[src/rtl/ws2812_frame_sequencer.sv]
// Frame sequencer for the WS2812B chain: streams GRB pixels MSB-first as per-bit
// qmode codes to the NZR bitcode generator and closes each frame with a latch gap.
module ws2812_frame_sequencer #(
  parameter int NUM_LEDS    = 8,
  parameter int RESET_SLOTS = 40
) (
  input  logic        clk,
  input  logic        reset,
  input  logic        start,
  input  logic [23:0] pix_data,
  input  logic        pix_valid,
  output logic        pix_ready,
  output logic [1:0]  qmode,
  output logic        startcoding,
  input  logic        bdone,
  output logic        busy,
  output logic        frame_done,
  output logic        underrun
);

  localparam logic [1:0] ST_IDLE  = 2'd0;
  localparam logic [1:0] ST_LOAD  = 2'd1;
  localparam logic [1:0] ST_SEND  = 2'd2;
  localparam logic [1:0] ST_LATCH = 2'd3;

  localparam logic [1:0] Q_LOW     = 2'b10;
  localparam logic [7:0] LAST_LED  = 8'(NUM_LEDS);
  localparam logic [7:0] LAST_SLOT = 8'(RESET_SLOTS - 1);
  localparam logic [4:0] LAST_BIT  = 5'd23;

  logic [1:0]  state_reg, state_next;
  logic [23:0] shift_reg, shift_next;
  logic [23:0] buf_reg, buf_next;
  logic        buf_full_reg, buf_full_next;
  logic [4:0]  bit_idx_reg, bit_idx_next;
  logic [7:0]  led_cnt_reg, led_cnt_next;
  logic [7:0]  fetch_cnt_reg, fetch_cnt_next;
  logic [7:0]  slot_cnt_reg, slot_cnt_next;
  logic [1:0]  qmode_reg, qmode_next;
  logic        startcoding_reg, startcoding_next;
  logic        pix_ready_reg, pix_ready_next;
  logic        busy_reg, busy_next;
  logic        frame_done_reg, frame_done_next;
  logic        underrun_reg, underrun_next;
  logic        handshake;

  // pix_ready_reg is only ever high in LOAD/SEND, so it alone qualifies the handshake.
  assign handshake = pix_ready_reg & pix_valid;

  always_comb begin
    state_next       = state_reg;
    shift_next       = shift_reg;
    buf_next         = buf_reg;
    buf_full_next    = buf_full_reg;
    bit_idx_next     = bit_idx_reg;
    led_cnt_next     = led_cnt_reg;
    fetch_cnt_next   = fetch_cnt_reg;
    slot_cnt_next    = slot_cnt_reg;
    qmode_next       = qmode_reg;
    startcoding_next = startcoding_reg;
    frame_done_next  = 1'b0;
    underrun_next    = underrun_reg;

    case (state_reg)
      ST_IDLE: begin
        startcoding_next = 1'b1;
        qmode_next       = Q_LOW;
        if (start) begin
          state_next    = ST_LOAD;
          underrun_next = 1'b0;
        end
      end

      ST_LOAD: begin
        if (handshake) begin
          shift_next       = pix_data;
          qmode_next       = {1'b0, pix_data[23]};
          startcoding_next = 1'b0;
          bit_idx_next     = 5'd0;
          led_cnt_next     = 8'd1;
          fetch_cnt_next   = 8'd1;
          buf_full_next    = 1'b0;
          state_next       = ST_SEND;
        end
      end

      ST_SEND: begin
        if (handshake) begin
          buf_next       = pix_data;
          buf_full_next  = 1'b1;
          fetch_cnt_next = fetch_cnt_reg + 8'd1;
        end
        if (bdone) begin
          if (bit_idx_reg != LAST_BIT) begin
            // Rotate so the next bit to send is always at the top.
            bit_idx_next = bit_idx_reg + 5'd1;
            shift_next   = {shift_reg[22:0], shift_reg[23]};
            qmode_next   = {1'b0, shift_reg[22]};
          end else if (led_cnt_reg == LAST_LED) begin
            qmode_next    = Q_LOW;
            slot_cnt_next = 8'd0;
            state_next    = ST_LATCH;
          end else if (buf_full_reg) begin
            shift_next    = buf_reg;
            buf_full_next = 1'b0;
            led_cnt_next  = led_cnt_reg + 8'd1;
            bit_idx_next  = 5'd0;
            qmode_next    = {1'b0, buf_reg[23]};
          end else if (handshake) begin
            // Late pixel arriving on the boundary edge goes straight to the shifter.
            shift_next    = pix_data;
            buf_full_next = 1'b0;
            led_cnt_next  = led_cnt_reg + 8'd1;
            bit_idx_next  = 5'd0;
            qmode_next    = {1'b0, pix_data[23]};
          end else begin
            underrun_next = 1'b1;
            qmode_next    = Q_LOW;
            slot_cnt_next = 8'd0;
            state_next    = ST_LATCH;
          end
        end
      end

      default: begin
        qmode_next = Q_LOW;
        if (bdone) begin
          if (slot_cnt_reg == LAST_SLOT) begin
            startcoding_next = 1'b1;
            frame_done_next  = 1'b1;
            state_next       = ST_IDLE;
          end else begin
            slot_cnt_next = slot_cnt_reg + 8'd1;
          end
        end
      end
    endcase

    pix_ready_next = (state_next == ST_LOAD) ||
                     ((state_next == ST_SEND) && !buf_full_next && (fetch_cnt_next < LAST_LED));
    busy_next      = (state_next != ST_IDLE);
  end

  always_ff @(posedge clk) begin
    if (reset) begin
      state_reg       <= ST_IDLE;
      shift_reg       <= '0;
      buf_reg         <= '0;
      buf_full_reg    <= 1'b0;
      bit_idx_reg     <= '0;
      led_cnt_reg     <= '0;
      fetch_cnt_reg   <= '0;
      slot_cnt_reg    <= '0;
      qmode_reg       <= Q_LOW;
      startcoding_reg <= 1'b1;
      pix_ready_reg   <= 1'b0;
      busy_reg        <= 1'b0;
      frame_done_reg  <= 1'b0;
      underrun_reg    <= 1'b0;
    end else begin
      state_reg       <= state_next;
      shift_reg       <= shift_next;
      buf_reg         <= buf_next;
      buf_full_reg    <= buf_full_next;
      bit_idx_reg     <= bit_idx_next;
      led_cnt_reg     <= led_cnt_next;
      fetch_cnt_reg   <= fetch_cnt_next;
      slot_cnt_reg    <= slot_cnt_next;
      qmode_reg       <= qmode_next;
      startcoding_reg <= startcoding_next;
      pix_ready_reg   <= pix_ready_next;
      busy_reg        <= busy_next;
      frame_done_reg  <= frame_done_next;
      underrun_reg    <= underrun_next;
    end
  end

  assign pix_ready   = pix_ready_reg;
  assign qmode       = qmode_reg;
  assign startcoding = startcoding_reg;
  assign busy        = busy_reg;
  assign frame_done  = frame_done_reg;
  assign underrun    = underrun_reg;

endmodule

[config.mk]
export PLATFORM = ihp-sg13g2
export DESIGN_NAME = ws2812_frame_sequencer
export DESIGN_NICKNAME = d
export VERILOG_FILES = /design/src/rtl/ws2812_frame_sequencer.sv
export SDC_FILE = /design/constraint.sdc
export NUM_CORES = 1
export LEC_CHECK = 0
export BUFFER_PORTS_ARGS = -buffer_cell sg13g2_buf_2
export CORE_UTILIZATION = 45
export DETAILED_ROUTE_END_ITERATION = 10
export HOLD_SLACK_MARGIN = 0.1
export PLACE_DENSITY_LB_ADDON = 0.2
export SYNTH_ARGS = -nofsm -noshare
export SYNTH_HDL_FRONTEND = slang
export SYNTH_SLANG_ARGS = --single-unit
[constraint.sdc]
create_clock -name clk -period 2.57 [get_ports clk]
set_input_delay 0.1285 -clock clk [delete_from_list [all_inputs] [get_ports clk]]
set_output_delay 0.1285 -clock clk [all_outputs]
set_load 0.02 [all_outputs]
==> out/summary.txt, run 1 <==
Clock latency reported for the late side of the worst-skew pair = 290 ps
CTS tree = built
Headroom to the max-slew limit = 85.0%
DIE HEIGHT = 175 um
Global-route usage over all layers = 7.20%
Mean instance size in the synthesized netlist = 15.6 um2
Worst hold start = bdone
Routed vias = 4151
Port Buffers = 35
Area of the die = 30500 um2
Critical Path Slowest Stage Cell = sg13g2_o21ai_1
Sink Count = 87
Final Hold Vio Count = 0
Slew Viols, Final = 0
YS warnings = 1
Drt first pass iters = 4
Kind of start point of the critical path = flop
Antenna diode instance count = 0
Flops & latches, synth = 87
Vias per inst = 5.69
Instance count of the mapped netlist = 562
Clock share of power = 40.1%
Max Clock Skew = 6.81 ps
Cts bufs inserted = 17
FF-to-FF Start = led_cnt_reg[0]
Pins over their fanout limit = 1
Crit end category = flop
Number of global-route vias before repair = 4130
Tightest Pin Transition = 377 ps
Worst EP arrival = 1970 ps
Worst R2R Path Depth = 8
Area growth from synthesis to layout = 21.2%
Fraction of layout instances using a drive strength above 1 = 8.63%
Multi-input gate area in the final layout = 3810 um2
Fraction of the yosys area taken by sequential cells = 48.6%
Number of levels the H-tree was split into = 4
Number of cells on the worst hold path = 4
Number of nets in the layout = 752
Number of antenna violations at the first check in global routing = 0
Worst vdd ir = 4.38 mV
Most repeated library cell on the critical path = sg13g2_buf_1
GP Congestion = 0.473
Net switching component of the power = 0.540 mW
Setup repair bufs after CTS = 0
Hold slack = 138 ps
1st-iter DRT viols = 241
GR Overflow Total = 0
HPWL after DPL = 11800 um
Static power due to leakage = 574 nW
Seq pwr share = 54.8%
Commonest cells after routing, fill and taps aside = sg13g2_dfrbpq_1, sg13g2_tiehi, sg13g2_a21oi_1
Period utilization = 70.4%
Combinational group share of total power = 5.1%
Type of the tightest min-delay check = input pin to flop
Number of resized instances in the post-cts repair step = 0
Net switching fraction of the power = 15.8%
Crit path largest cell delay = 350 ps
Clk buf depth = 2
Count of unresolved DRC violations after routing = 0
Total Wirelength = 15800 um
Core area = 18900 um2
Setup TNS = 0 ps
DIE WIDTH = 175 um
Setup repair after global routing missed its margin = false
Count of inserted tapcells = 0
Starting utilization of the core area = 46.3%
Maximum number of pins on one net before global-route repair = 17
Mapped cell area = 8770 um2
Critical path type = flop to flop
Worst Path Max Fanout = 8
Number of violations of the max-capacitance limit = 0
# IOs = 36
Shortest clock period the worst path allows after layout = 1810 ps
Clock edge transition at the registers on the reported setup and hold paths = 30 ps
Library cells used by synthesis = 39
Power density of the placed cells = 321 nW/um2
Critical Path, Cell by Cell = nor4_2, nand3_1, o21ai_1, buf_1, buf_1, buf_1, or2_1, a21oi_1
Setup violators final = 0
Reg2reg setup slack = 760 ps
Register Area = 4260 um2
End of the worst hold path = state_reg[0]
Outcome = finished with violations
Worst EP required = 2730 ps
Final routed wire length divided by cell count = 21.6 um
Antenna-violating nets left = 0
Fillers = 1057
Row cnt = 36
Max Clk Rate = 553 MHz
First-pass GRT wire length = 25800 um
Internal power summed over all cells = 2.87 mW
Failing checks = fanout limit
Capturing point of the worst reg2reg path = shift_reg[16]
Clock root cell = sg13g2_buf_8
per-stage QoR:
step | setup slack [ps] | utilization [%] | area [um2] | power, mW | std cells
after detailed placement | 787 | 49.7 | 9410 | 2.03 | 678
after global routing | 597 | 56.1 | 10600 | 3.52 | 730
final | 760 | 56.1 | 10600 | 3.41 | 730
after floorplan | 1270 | - | 9400 | 2.00 | 648
after global placement | 861 | 49.7 | 9410 | 2.03 | 678
after CTS | 761 | 56.1 | 10600 | 3.45 | 730
what timing repair did:
action                     CTS  global route
setup endpoints to repair    0             0
hold buffers                26             0
hold endpoints to repair    29             0
power groups by stage:
stage | Combinational (mW) | Sequential (mW) | Clock, mW
6_report | 0.175 | 1.87 | 1.37
5_1_grt | 0.195 | 1.87 | 1.45
4_1_cts | 0.173 | 1.87 | 1.40
3_5_place_dp | 0.148 | 1.89 | 0
3_3_place_gp | 0.146 | 1.89 | 0
2_1_floorplan | 0.116 | 1.89 | 0
critical path: cells and delay by family (launching register included):
kind,cells,cell delay [ps]
compound gates,2,410
buf+inv,3,540
flops,1,240
simple gates,3,500
logic make-up after synthesis:
group / share of synthesized area [%]
AND/OR/NAND/NOR: 23.8
AO/OA/AOI/OAI: 17.2
flip-flops: 48.6
buffers and inverters: 7.88
XOR/XNOR: 1.32
multiplexers: 1.05
other: 0.0827
synthesized netlist by cell type, drive strengths merged:
library cell,n,area share [%]
dfrbpq,87,49
a21oi,74,7.8
nand2,66,5.5
nor2,55,4.6
o21ai,55,5.7
buf,50,7.2
a22oi,25,3.1
nor3,22,2.4
nand2b,20,2.1
nand3,18,1.9
or2,16,1.7
and2,14,1.4
inv,11,0.68
nand3b,8,1.2
nor2b,6,0.66
mux2,5,1.1
and3,4,0.58
nor4,4,0.62
xnor2,4,0.66
xor2,4,0.66
a21o,3,0.43
nand4,3,0.37
or3,3,0.46
and4,2,0.33
a221oi,1,0.17
or4,1,0.19
tiehi,1,0.083
worst max-delay path by stage:
stage                         startpoint             end  slack (ps)  cells past startpoint
final                     led_cnt_reg[0]   shift_reg[16]         760                      8
after global routing      led_cnt_reg[0]   shift_reg[16]         600                      8
after CTS                 led_cnt_reg[0]   shift_reg[16]         760                      8
after detailed placement  led_cnt_reg[0]   shift_reg[16]         790                      8
after global placement    led_cnt_reg[0]   shift_reg[18]         860                      8
after floorplan             state_reg[1]  led_cnt_reg[2]        1270                      8
area by class of cell:
type                       count  share of cell area, %
multi-input combinational    413                   35.9
tie                           87                   5.94
clock inverter                 9                  0.461
inverter                      11                  0.563
clock buffer                  17                   7.05
sequential                    87                   40.1
timing repair buffer         106                   10.1
metal layers:
| metal | share of wire (%) | GRT usage [%] | wire (um) | vias to the layer above |
|---|---|---|---|---|
| Metal5 | 0.076 | 0 | 12 | - |
| Metal1 | - | - | - | 2238 |
| Metal3 | 41 | 10.7 | 6430 | 80 |
| Metal4 | 2.6 | 0 | 410 | 2 |
| Metal2 | 57 | 19.1 | 8930 | 1831 |
(Power assumes the default switching activity.)
==> inputs of run 2 (changes only) <==
==> constraint.sdc (replaced) <==
create_clock -name clk -period 1.7 [get_ports clk]
set_input_delay 0.085 -clock clk [delete_from_list [all_inputs] [get_ports clk]]
set_output_delay 0.085 -clock clk [all_outputs]
set_load 0.02 [all_outputs]
==> out/summary.txt, run 2 (same netlist as run 1, synthesis figures left out) <==
Outcome = finished with violations
Failing checks = fanout limit
Final Hold Vio Count = 0 (unchanged)
First-pass GRT wire length = 25600 um (-0.62%)
Final core occ = 56.8% (+0.63 points)
Drt first pass iters = 4 (unchanged)
DIE HEIGHT = 175 um (unchanged)
Power density of the placed cells = 480 nW/um2 (+50%)
Antenna-violating nets left = 0 (unchanged)
Starting utilization of the core area = 46.3% (unchanged)
Clock edge transition at the registers on the reported setup and hold paths = 30 ps (about the same)
Number of nets in the layout = 759 (+0.93%)
Routed vias = 4207 (+1.3%)
Max Clock Skew = 3.92 ps (-2.89 ps)
GR Overflow Total = 0 (unchanged)
Number of buffer and inverter instances along the worst setup path = 2 (-1)
Period utilization = 86.1% (+16 points)
Setup TNS = 0 ps (unchanged)
Max Clk Rate = 683 MHz (+24%)
Fraction of layout instances using a drive strength above 1 = 9.77% (+1.1 points)
Total Wirelength = 15600 um (-1.4%)
Antenna diode instance count = 0 (unchanged)
Tightest Pin Transition = 343 ps (-34.5 ps)
Number of violations of the max-capacitance limit = 0 (unchanged)
Maximum number of pins on one net before global-route repair = 17 (unchanged)
Worst EP arrival = 1640 ps (-330 ps)
Shortest clock period the worst path allows after layout = 1460 ps (-346 ps)
Crit path max-delay family = simple AND/OR/NAND/NOR gates
DIE WIDTH = 175 um (unchanged)
Worst Path Max Fanout = 8 (unchanged)
GP Congestion = 0.476 (+0.55%)
Headroom to the max-slew limit = 86.3% (+1.4 points)
Port Buffers = 35 (unchanged)
Setup repair after global routing missed its margin = false
Kind of start point of the critical path = flop
Cts bufs inserted = 17 (unchanged)
Global-route usage over all layers = 7.13% (-0.061 points)
Area of the die = 30500 um2 (unchanged)
Area growth from synthesis to layout = 22.6%
Most repeated library cell on the critical path = sg13g2_nor2_1
Clock latency reported for the late side of the worst-skew pair = 290 ps (about the same)
Static power due to leakage = 569 nW (-0.84%)
Setup violators final = 0 (unchanged)
Clock root cell = sg13g2_buf_8
Vias per inst = 5.71 (+0.39%)
Pins over their fanout limit = 1 (unchanged)
# IOs = 36 (unchanged)
1st-iter DRT viols = 272 (+13%)
Count of inserted tapcells = 0 (unchanged)
Number of levels the H-tree was split into = 4 (unchanged)
Worst vdd ir = 6.30 mV (+44%)
Critical Path Slowest Stage Cell = sg13g2_nor2_1
Number of global-route vias before repair = 4266 (+3.3%)
Final routed wire length divided by cell count = 21.1 um (-2.3%)
Number of antenna violations at the first check in global routing = 0 (unchanged)
Fillers = 1055 (-0.19%)
Count of unresolved DRC violations after routing = 0 (unchanged)
CTS tree = built
Critical path type = flop to flop
Commonest cells after routing, fill and taps aside = sg13g2_dfrbpq_1, sg13g2_tiehi, sg13g2_a21oi_1
Number of resized instances in the post-cts repair step = 0 (unchanged)
Worst EP required = 1870 ps (-860 ps)
Sink Count = 87 (unchanged)
Type of the tightest min-delay check = input pin to flop
Hold slack = 182 ps (+43.4 ps)
Critical Path, Cell by Cell = nand3b_1, nor2_1, buf_2, buf_1, nor2_1, o21ai_1, a21oi_1, nor2_1
HPWL after DPL = 12000 um (+1.7%)
Core area = 18900 um2 (unchanged)
Slew Viols, Final = 0 (unchanged)
Row cnt = 36 (unchanged)
Clk buf depth = 2 (unchanged)
Crit path largest cell delay = 250 ps (-100 ps)
Crit end category = flop
-- run 2: changes by cell type in the layout (fill, tap and decap cells not counted) --
cell	before	now
sg13g2_buf_2	35	41
sg13g2_buf_1	45	42
sg13g2_buf_8	1	4
sg13g2_dlygate4sd3_1	26	27
-- run 2: final timing paths --
check / startpoint / end / slack, ps / depth (start not counted)
setup / recovery: bit_idx_reg[2] / shift_reg[2] / 240 / 8
hold / removal: pix_valid / startcoding / 180 / 4
setup reg to reg: bit_idx_reg[2] / shift_reg[2] / 240 / 8
hold reg to reg: buf_reg[18] / buf_reg[18] / 300 / 2
-- run 2: layer usage --
layer   global-route usage (%)  vias up  routed length [um]
Metal4                       0        0                 441
Metal1                       -     2251                   -
Metal3                    10.7       80                6520
Metal5                       0        -                   0
Metal2                    18.8     1876                8600
-- run 2: worst min-delay path, stage by stage --
cell             delay, ps
sg13g2_buf_2            60
sg13g2_nand2_1         130
sg13g2_o21ai_1          90
sg13g2_nand3b_1         50
-- run 2: report_power, final --
group	switching [mW]	internal, mW	total (mW)
combinational	0.152	0.120	0.273
clock	0.638	1.42	2.06
sequential	0.0162	2.81	2.83
total	0.807	4.35	5.16
-- run 2: metrics by stage --
| stage | instances | total power, mW | cell area (um2) | worst slack [ps] |
|---|---|---|---|---|
| after floorplan | 648 | 3.03 | 9400 | 399 |
| after global placement | 684 | 3.08 | 9510 | 289 |
| after detailed placement | 684 | 3.08 | 9510 | 260 |
| after CTS | 737 | 5.21 | 10800 | 253 |
| after global routing | 737 | 5.31 | 10800 | 93.6 |
| final | 737 | 5.16 | 10800 | 236 |
-- run 2: timing repair --
| item | in CTS | in global routing |
|---|---|---|
| hold buffers | 27 | 0 |
| endpoints found under the setup margin | 0 | 0 |
| endpoints found under the hold margin | 55 | 0 |
| setup buffers | 0 | 0 |
-- run 2: final cells by class --
type | count | area (um2) | area share [%]
repair buffers | 113 | 1190 | 11.1
clock buffers | 17 | 749 | 6.97
multi-input cells | 413 | 3810 | 35.5
inverters | 11 | 59.9 | 0.557
tie cells | 87 | 631 | 5.87
clock inverters | 9 | 49.0 | 0.456
flip-flops and latches | 87 | 4260 | 39.6
